## src/rtl/mc_controller.sv

```systemverilog
// mc_controller: multicycle MIPS main control FSM (fetch/decode/execute sequencing).
// Rev 1.0
`default_nettype none

module mc_controller (
  input  logic       clk,
  input  logic       reset,
  input  logic [5:0] op,
  input  logic       zero,
  output logic [1:0] aluop,
  output logic       alusrca,
  output logic [1:0] alusrcb,
  output logic [1:0] pcsrc,
  output logic       iord,
  output logic       irwrite,
  output logic       memwrite,
  output logic       regwrite,
  output logic       regdst,
  output logic       memtoreg,
  output logic       pcen,
  output logic [3:0] state
);

  typedef enum logic [3:0] {
    FETCH   = 4'd0,
    DECODE  = 4'd1,
    MEMADR  = 4'd2,
    MEMRD   = 4'd3,
    MEMWB   = 4'd4,
    MEMWR   = 4'd5,
    RTYPEEX = 4'd6,
    RTYPEWB = 4'd7,
    BEQEX   = 4'd8,
    ADDIEX  = 4'd9,
    ADDIWB  = 4'd10,
    JEX     = 4'd11
  } state_t;

  localparam logic [5:0] OP_LW   = 6'b100011;
  localparam logic [5:0] OP_SW   = 6'b101011;
  localparam logic [5:0] OP_RTYP = 6'b000000;
  localparam logic [5:0] OP_BEQ  = 6'b000100;
  localparam logic [5:0] OP_ADDI = 6'b001000;
  localparam logic [5:0] OP_J    = 6'b000010;

  typedef struct packed {
    logic [1:0] aluop;
    logic       alusrca;
    logic [1:0] alusrcb;
    logic [1:0] pcsrc;
    logic       iord;
    logic       irwrite;
    logic       memwrite;
    logic       regwrite;
    logic       regdst;
    logic       memtoreg;
    logic       pcwrite;
    logic       branch;
  } ctrl_t;

  function automatic ctrl_t decode(input state_t s);
    ctrl_t c;
    c = '0;
    case (s)
      FETCH: begin
        c.alusrcb = 2'b01;
        c.irwrite = 1'b1;
        c.pcwrite = 1'b1;
      end
      DECODE:  c.alusrcb = 2'b11;
      MEMADR: begin
        c.alusrca = 1'b1;
        c.alusrcb = 2'b10;
      end
      MEMRD:   c.iord = 1'b1;
      MEMWB: begin
        c.memtoreg = 1'b1;
        c.regwrite = 1'b1;
      end
      MEMWR: begin
        c.iord     = 1'b1;
        c.memwrite = 1'b1;
      end
      RTYPEEX: begin
        c.alusrca = 1'b1;
        c.aluop   = 2'b10;
      end
      RTYPEWB: begin
        c.regdst   = 1'b1;
        c.regwrite = 1'b1;
      end
      BEQEX: begin
        c.alusrca = 1'b1;
        c.aluop   = 2'b01;
        c.pcsrc   = 2'b01;
        c.branch  = 1'b1;
      end
      ADDIEX: begin
        c.alusrca = 1'b1;
        c.alusrcb = 2'b10;
      end
      ADDIWB:  c.regwrite = 1'b1;
      JEX: begin
        c.pcsrc   = 2'b10;
        c.pcwrite = 1'b1;
      end
      default: c = '0;
    endcase
    return c;
  endfunction

  state_t state_q, state_d;
  ctrl_t  ctrl_q, ctrl_d;

  always_comb begin
    state_d = FETCH;
    case (state_q)
      FETCH:  state_d = DECODE;
      DECODE: begin
        case (op)
          OP_LW, OP_SW: state_d = MEMADR;
          OP_RTYP:      state_d = RTYPEEX;
          OP_BEQ:       state_d = BEQEX;
          OP_ADDI:      state_d = ADDIEX;
          OP_J:         state_d = JEX;
          default:      state_d = FETCH;
        endcase
      end
      MEMADR:  state_d = (op == OP_SW) ? MEMWR : MEMRD;
      MEMRD:   state_d = MEMWB;
      RTYPEEX: state_d = RTYPEWB;
      ADDIEX:  state_d = ADDIWB;
      default: state_d = FETCH;
    endcase
  end

  // Outputs are decoded from the next state so they are registered yet still Moore.
  always_comb begin
    ctrl_d = decode(state_d);
  end

  always_ff @(posedge clk or posedge reset) begin
    if (reset) begin
      state_q <= FETCH;
      ctrl_q  <= decode(FETCH);
    end else begin
      state_q <= state_d;
      ctrl_q  <= ctrl_d;
    end
  end

  assign aluop    = ctrl_q.aluop;
  assign alusrca  = ctrl_q.alusrca;
  assign alusrcb  = ctrl_q.alusrcb;
  assign pcsrc    = ctrl_q.pcsrc;
  assign iord     = ctrl_q.iord;
  assign regdst   = ctrl_q.regdst;
  assign memtoreg = ctrl_q.memtoreg;
  assign state    = state_q;

  // Strobes are masked by reset so an abort takes effect without a clock edge.
  assign irwrite  = ctrl_q.irwrite  & ~reset;
  assign memwrite = ctrl_q.memwrite & ~reset;
  assign regwrite = ctrl_q.regwrite & ~reset;
  assign pcen     = ~reset & (ctrl_q.pcwrite | (ctrl_q.branch & zero));

endmodule

`default_nettype wire

```

## config.mk

```make
export PLATFORM = ihp-sg13g2
export DESIGN_NAME = mc_controller
export DESIGN_NICKNAME = d
export VERILOG_FILES = /design/src/rtl/mc_controller.sv
export SDC_FILE = /design/constraint.sdc
export NUM_CORES = 1
export LEC_CHECK = 0
export CORE_AREA = 20 20 83 86
export CTS_BUF_LIST = sg13g2_buf_16
export DETAILED_ROUTE_END_ITERATION = 10
export DIE_AREA = 0 0 103 106
export DONT_BUFFER_PORTS = 1
export PLACE_DENSITY_LB_ADDON = 0.3
export SYNTH_ARGS = -nofsm -noshare
export SYNTH_HDL_FRONTEND = slang
export SYNTH_SLANG_ARGS = --single-unit
```

## constraint.sdc

```tcl
create_clock -name clk -period 1.61 [get_ports clk]
set_input_delay 0.2415 -clock clk [delete_from_list [all_inputs] [get_ports clk]]
set_output_delay 0.2415 -clock clk [all_outputs]
set_load 0.02 [all_outputs]
```

* Word level (Yosys, flattened, before mapping)
Cells that the tools add are included.
Word-level totals: flip-flop bits (word level) 19, output and inout port bits 18
Cells by class: reductions and logical operators 9, bitwise operators 7, muxes and demuxes 15, equal/unequal tests 21
Operator list (number):
- $pmux W4 S6 | 1
- $eq A4 B3 Y1 const B | 5
- $eq A4 B4 Y1 const B | 5
- $pmux W4 S5 | 1
- $eq A4 B2 Y1 const B | 4
- $eq A6 B6 Y1 const B | 2
- $mux W1 | 9
- $eq A4 B1 Y1 const B | 2
- $logic_not A4 Y1 | 2
- $pmux W2 S2 | 2
- $reduce_or A2 Y1 | 4
- $eq A6 B2 Y1 const B | 1
- $eq A6 B3 Y1 const B | 1
- $eq A6 B4 Y1 const B | 1
- $logic_not A6 Y1 | 1
- $pmux W2 S3 | 1
- $and A1 B1 Y1 | 5
- $reduce_or A4 Y1 | 1
- $mux W3 | 1
- $reduce_or A3 Y1 | 1
- $not A1 Y1 | 1
- $or A1 B1 Y1 | 1

* Logic depth before layout (Yosys ltp)
Gate-level depths: netlist of run 1.
depth in word-level cells 7, depth in mapped cells 7, gate-level depth less buffers 6

* Worst setup path after synthesis of run 1
Ideal clock, no wire load.
path kind register -> register, start point register state_q[2], in the netlist state[2], end point register ctrl_q (netlist bit alusrcb[0]), arrival time 0.952 ns, period minus slack after synthesis 1.077 ns, setup slack 0.533 ns, cell stages (with the launch flop) 7, path buffers 0, cell sequence dfrbpq_1 > nand2b_2 > nand2b_2 > nor3_2 > a221oi_1 > and3_1 > nor2_1
On the way: word-level cells in the longest chain between the ends 5, elaborated cells on any way between the ends 13
RTL lines:
- start: declaration | RTL line 112 | state_t state_q, state_d;
- start signal: assignment | RTL line 147 | state_q <= state_d;
- $eq A4 B4 Y1 (tied with other cells) | RTL line 117 | case (state_q)
- $pmux W4 S6 (*) | RTL line 117
- $eq A4 B4 Y1 or $eq A4 B2 Y1 (tied branches) | RTL line 64 | case (s)
- $reduce_or A2 Y1 (no line)
- $pmux W2 S3 (*) | RTL line 64
- end signal: assignment | RTL line 145 | ctrl_q <= decode(FETCH);
- end signal: assignment | RTL line 148 | ctrl_q <= ctrl_d;
- end: declaration | RTL line 113 | ctrl_t ctrl_q, ctrl_d;
Every way passes the cells marked *; elsewhere a longest branch is shown, timed or not.

* Worst setup path in the final report of run 1
start point register state_q[0], in the netlist state[0], end point register ctrl_q[1] (netlist bit)
On the way: word-level cells in the longest chain between the ends 5, elaborated cells on any way between the ends 11
RTL lines (RTL line):
- $eq A4 B4 Y1 (tied with other cells) | 117
- $pmux W4 S6 (*) | 117
- $eq A4 B4 Y1 or $logic_not A4 Y1 (tied branches) | 64
- $reduce_or A2 Y1 (no line) (*)
- $mux W1 (*) | 64
Marks and branches as above.

==> qor.txt, run 1 <==
Status -> finished, final reports clean
Register area share after synthesis -> 0.547
Fraction of synthesized cell area in xor and xnor cells -> 0.00954
Sequential fraction of design power -> 0.484
CTS sink cnt -> 17
Max-Slew Margin vs Limit -> 0.909
Cell area after synthesis -> 0.00152 mm²
Core box area -> 0.00377 mm²
Hold buffers post-CTS -> 0
TritonCTS clock tree -> built
Die footprint -> 0.0109 mm²
Critical path's largest stage delay -> 0.29 ns
Sw power -> 0.332 mW
Total Routing Usage GR -> 0.0346
Worst Hold Depth -> 1
CP max FO -> 7
Net Count, Synth -> 100
Initial core utilization -> 0.403
Simple-gate share of the synthesized area -> 0.303
Post-synthesis average cell area -> 16.7 µm²
Leading cell type in the layout, fill and taps excluded -> dfrbpq_1
Lkg Pwr -> 137 nW
Worst slew pin tran -> 0.228 ns
FMAX -> 0.867 GHz
Clock Tree Root -> buf_16
Worst-path clk slew -> 0.02 ns
DR iter-0 viols -> 23
Port bufs -> 0
Io pins -> 27
Hold Vio Cnt, Final -> 0
Largest family of logic cells by synthesized area -> simple AND/OR/NAND/NOR gates
CP max stage cell -> dfrbpq_1
Area grow syn2layout -> 13.9%
Number of max-cap violations -> 0
Final setup TNS -> 0 ns
Final ANT Viol Nets -> 0
Fin crit share -> 0.717
Initial antenna violation count -> 0
RSZ-0062 raised after global routing -> false
Post-synthesis cell type count -> 26
R2R depth -> 6
Buffers & Inverters on Critical Path -> 0
VDD IR max -> 3650 µV
Area contributors post-synth -> dfrbpq_1 55%, nor2_1 3.8%, a21oi_1 3.6%, nor2b_1 3.0%, nor3_1 3.0%
Commonest non-fill, non-tap cells in the layout -> 17 x dfrbpq_1, 10 x inv_1, 8 x nor2_1
Residual DRC count -> 0
Tmin final -> 1.15 ns
Pre-Repair DR Iteration Count -> 4
Chip width -> 103 µm
Post-synthesis compound-gate area fraction -> 0.0715
N_diodes -> 0
Vias in the first global route -> 623
Fin. max-slew vios -> 0
Kind of critical path -> reg2reg
First-pass GRT wire length -> 3920 µm
WP depth -> 6
Clock share of power -> 0.380
Mux contribution to synthesized area -> 0
Comb pwr share -> 0.136
Startpoint types -> flop
# Taps -> 0
Worst EP arrival -> 1.16 ns
Largest net degree at the start of global routing -> 9
Pins over their fanout limit -> 0
Setup ws final -> 0.456 ns
Routed WL -> 2550 µm
Fillers -> 228
Vias per cell -> 6.09
Non-filler instance count after layout -> 97
FF+latch count, synth -> 17
Final Skew -> 0.000800 ns
H-Tree Depth -> 2
Cts repair resizes -> 0
Synth area leader -> dfrbpq_1
Sw frac -> 0.210
Ordered list of cells on the worst path -> nand2b_2, nand2b_2, nor3_2, a221oi_1, and3_1, nor2_1
Pwr/cell area -> 912 mW/mm²
Max Buffers Root-to-Sink -> 2
Post-synth top area share -> 0.547
DP HPWL -> 2070 µm
Synth warn -> 1
Chip height -> 106 µm
CP endpoint kind -> flop
Routed WL per cell -> 26.3 µm
CTS Buf Count -> 5
Later-pin clock latency in the skew report -> 0.13 ns
Via count -> 591
Final #Nets -> 105
Hold Path Class -> in2reg
Placed insts -> 89
Share of layout cells above drive strength 1 -> 0.103
Tightest hold margin -> 0.199 ns
Num rows -> 16
Grt total ovfl -> 0
Crit path max-delay family -> simple AND/OR/NAND/NOR gates
P_int -> 1.25 mW
Critical Path RT -> 1.62 ns
Cells after Synth -> 91
Setup violators final -> 0
Dpl ws -> 0.431 ns
# Post-CTS Setup Buffers -> 0
Most used cell, CP -> nand2b_2
Gpl congestion -> 0.528
==> power groups by stage <==
| stage | Clock, mW | Sequential [mW] | Combinational (mW) |
|---|---|---|---|
| final | 0.601 | 0.765 | 0.216 |
| after global routing | 0.627 | 0.775 | 0.244 |
| after CTS | 0.608 | 0.770 | 0.220 |
| after detailed placement | 0 | 0.773 | 0.219 |
| after global placement | 0 | 0.773 | 0.216 |
| after floorplan | 0 | 0.749 | 0.218 |
==> cells by family (layout without fill, tap and decap cells) <==
kind of cell              count (synthesis)  count (layout)
and+or+nand+nor                          48              48
DFF                                      17              17
buffers and inverters                    14              20
AOI/OAI and AO/OA                        11              11
xor gates and xnor gates                  1               1
==> worst reg2reg max path: cells and delay by family, from the launching register on <==
kind             cells  stage delay, ns
AND/OR/NAND/NOR      5            0.60
AO/OA/AOI/OAI        1            0.13
flip-flops           1            0.29
==> Yosys cell counts <==
library cell and n:
dfrbpq_1 17, nor2_1 8, inv_1 7, a21oi_1 6, buf_1 6, nand2_1 6
nor2b_1 5, nor3_1 5, and2_1 3, nand2b_1 3, nand3b_1 3, o21ai_1 3
and3_1 2, nand2b_2 2, nand3_1 2, nand4_1 2, or2_1 2, a21o_1 1
a221oi_1 1, buf_8 1, nor2_2 1, nor2b_2 1, nor3_2 1, nor4_1 1
or3_1 1, xor2_1 1
==> registers in the layout, indices dropped and copies added (netlist names), 2 cells and up <==
| signal | flops |
|---|---|
| alusrcb | 2 |
| state | 4 |
| ctrl_q | 4 |
| pcsrc | 2 |
==> through the flow <==
| stage | utilization | power [mW] | cell area (µm²) |
|---|---|---|---|
| after global routing | 0.460 | 1.65 | 1730 |
| after floorplan | - | 0.967 | 1520 |
| after global placement | 0.395 | 0.989 | 1490 |
| after CTS | 0.460 | 1.60 | 1730 |
| final | 0.460 | 1.58 | 1730 |
| after detailed placement | 0.395 | 0.993 | 1490 |
==> path summary, 6_finish.rpt <==
kind | from | endpoint | slack (ns)
hold / removal | op[2] | pcsrc[0] | 0.20
setup reg to reg | state[0] | ctrl_q[1] | 0.46
hold reg to reg | state[0] | memtoreg | 0.40
max in group asynchronous | reset | state[2] | 0.98
setup / recovery | state[0] | ctrl_q[1] | 0.46
min in group asynchronous | reset | state[3] | 0.35
==> cell type report <==
type,count,area [µm²],share of cell area
Clock buffer,5,227,0.131
Clock inverter,3,16.3,0.00941
Inverter,7,38.1,0.0220
Multi-Input combinational cell,60,584,0.337
Sequential cell,17,833,0.480
Timing Repair Buffer,5,36.3,0.0209
==> metal layers <==
layer   GRT usage  wire, µm
Metal5          0         0
Metal2     0.0828      1260
Metal4          0        29
Metal3     0.0589      1260
Power figures use the tool's default switching activity.
==> run 2: changes to the inputs <==
--- a/config.mk
+++ b/config.mk
@@ -5,6 +5,7 @@
 export SDC_FILE = /design/constraint.sdc
 export NUM_CORES = 1
 export LEC_CHECK = 0
+export ABC_AREA = 1
 export CORE_AREA = 20 20 83 86
 export CTS_BUF_LIST = sg13g2_buf_16
 export DETAILED_ROUTE_END_ITERATION = 10
==> constraint.sdc (replaced) <==
create_clock -name clk -period 1.12 [get_ports clk]
set_input_delay 0.168 -clock clk [delete_from_list [all_inputs] [get_ports clk]]
set_output_delay 0.168 -clock clk [all_outputs]
set_load 0.02 [all_outputs]
==> run 2 against run 1 <==
  * Critical path depth rose by 4
  * Largest power group unchanged
  * Highest routed layer unchanged
  * Sequential power rose by 49%
  * Clock skew barely moved
  * Largest cell class unchanged
==> qor.txt, run 2 <==
Final #Nets -> 122
Num rows -> 16
Clock Tree Root -> buf_16
CP max stage cell -> dfrbpq_2
Residual DRC count -> 0
Most common cell in the netlist -> nand2_1
Highest routed layer -> Metal4
Worst slew pin tran -> 0.214 ns
Number of max-cap violations -> 0
Pins over their fanout limit -> 0
Net Count, Synth -> 112
Post-synthesis cell type count -> 18
Die footprint -> 0.0109 mm²
Pwr/cell area -> 1320 mW/mm²
Metal2 WL -> 1420 µm
Vias per cell -> 5.25
Max Buffers Root-to-Sink -> 2
RSZ-0062 raised after global routing -> true
FMAX -> 0.977 GHz
Hold Vio Cnt, Final -> 0
Sequential fraction of design power -> 0.469
DP Area -> 0.00156 mm²
Status -> finished, final reports clean
Port bufs -> 0
Lkg Pwr -> 130 nW
Setup violators final -> 0
Post-synth top area share -> 0.534
VDD IR max -> 2830 µV
Max-Slew Margin vs Limit -> 0.915
Vias in the first global route -> 632
Critical path's largest stage delay -> 0.20 ns
Buffers & Inverters on Critical Path -> 1
Routed WL per cell -> 22.2 µm
Total Routing Usage GR -> 0.0344
Kind of critical path -> reg2reg
Leading cell type in the layout, fill and taps excluded -> nand2_1
First-pass GRT wire length -> 4010 µm
Worst EP arrival -> 1.03 ns
Chip height -> 106 µm
WL Metal3 -> 1100 µm
Area contributors post-synth -> dfrbpq_1 53%, nand2_1 9.3%, nor2_2 6.3%, inv_1 4.5%, nand2_2 4.2%
Io pins -> 27
H-Tree Depth -> 2
Post-synthesis average cell area -> 15.1 µm²
N_diodes -> 0
Ordered list of cells on the worst path -> inv_1, nor2_2, nand3_1, nor2_2, nor2_1, nand3_1, nand2_1, nand2_1, nand2_2, nand2_1
Commonest cells post-synth -> 20 x nand2_1, 17 x dfrbpq_1, 13 x inv_1
CP endpoint kind -> flop
DP HPWL -> 2070 µm
Most used cell, CP -> nand2_1
Critical Path RT -> 1.13 ns
Grt total ovfl -> 0
Synth warn -> 1
Fin. max-slew vios -> 0
Final ANT Viol Nets -> 0
Worst-path clk slew -> 0.02 ns
Routed WL -> 2530 µm
Gpl congestion -> 0.527
Final Cell Area -> 0.00184 mm²
Later-pin clock latency in the skew report -> 0.13 ns
Via count -> 599
Synth area leader -> dfrbpq_1
Clock share of power -> 0.355
Pre-Repair DR Iteration Count -> 4
Initial core utilization -> 0.413
# Taps -> 0
Tmin final -> 1.02 ns
Chip width -> 103 µm
Crit path max-delay family -> simple AND/OR/NAND/NOR gates
Initial antenna violation count -> 0
Core box area -> 0.00377 mm²
P_int -> 1.85 mW
Tightest hold margin -> 0.175 ns
DR WL Metal4 -> 7 µm
CTS sink cnt -> 17
Cells after Synth -> 103
Largest net degree at the start of global routing -> 9
Sw frac -> 0.236
CTS Buf Count -> 5
Top FF cell, synth -> dfrbpq_1
Commonest non-fill, non-tap cells in the layout -> 20 x nand2_1, 16 x inv_1, 14 x dfrbpq_1
Final setup TNS -> 0 ns
Share of layout cells above drive strength 1 -> 0.272
FF+latch count, synth -> 17
Cell area after synthesis -> 0.00156 mm²
Final Skew -> 0.000669 ns
Fin crit share -> 0.914
Startpoint types -> flop
Comb pwr share -> 0.176
Sw power -> 0.572 mW
Area grow syn2layout -> 17.8%
DR iter-0 viols -> 55
CP max FO -> 4
Register area share after synthesis -> 0.534
Hold Path Class -> in2reg
TritonCTS clock tree -> built
Hold buffers post-CTS -> 0
-- run 2: area by class of cell --
cell class	count	area, µm²
sequential	17	838
multi-input combinational	66	611
inverter	14	78.0
fill	238	1940
timing repair buffer	9	65.3
clock inverter	3	16.3
clock buffer	5	227
-- run 2: path summary, 6_finish.rpt --
kind	from	end	slack, ns	depth (start not counted)
max	state[0]	alusrcb[1]	0.1	10
min	op[3]	ctrl_q[5]	0.17	2
max reg2reg	state[0]	alusrcb[1]	0.1	10
min reg2reg	state[2]	memtoreg	0.31	1
max in group asynchronous	reset	state[3]	0.60	2
min in group asynchronous	reset	memtoreg	0.25	1
-- run 2: worst reg2reg max path, stage by stage, from the launching register on --
cell      delay [ns]
dfrbpq_2        0.20
inv_1           0.05
nor2_2          0.08
nand3_1         0.14
nor2_2          0.10
nor2_1          0.06
nand3_1         0.08
nand2_1         0.06
nand2_1         0.05
nand2_2         0.05
nand2_1         0.03
-- run 2: cell families (layout without fill, tap and decap cells) --
group / Yosys count / after routing / synth area share
simple gates: 62 / 62 / 0.361
buf+inv: 20 / 31 / 0.0780
flops: 17 / 17 / 0.534
compound gates: 4 / 4 / 0.0268
-- run 2: what timing repair did --
| action | in CTS | in global routing |
|---|---|---|
| hold endpoints to repair | 0 | 0 |
| gates resized for setup | 0 | 5 |
| setup buffers | 0 | 3 |
| setup endpoints to repair | 0 | 5 |
-- run 2: power groups by stage --
stage          logic [mW]  clock network [mW]  registers, mW
2_1_floorplan       0.329                   0           1.13
3_3_place_gp        0.416                   0           1.13
3_5_place_dp        0.417                   0           1.14
4_1_cts             0.419               0.871           1.14
5_1_grt             0.489               0.901           1.15
6_report            0.428               0.861           1.14
-- run 2: per-layer routing --
metal,vias up,track usage
Metal2,250,0.0947
Metal1,347,-
Metal5,-,0
Metal4,0,0
Metal3,2,0.0497
-- run 2: through the flow --
step / setup WS [ns] / cells / util / power, mW
final: 0.0968 / 114 / 0.487 / 2.43
after global routing: -0.0311 / 114 / 0.487 / 2.54
after CTS: 0.0193 / 111 / 0.477 / 2.43
after detailed placement: 0.0335 / 103 / 0.413 / 1.56
after global placement: 0.0481 / 103 / 0.413 / 1.55
after floorplan: 0.123 / 103 / - / 1.46
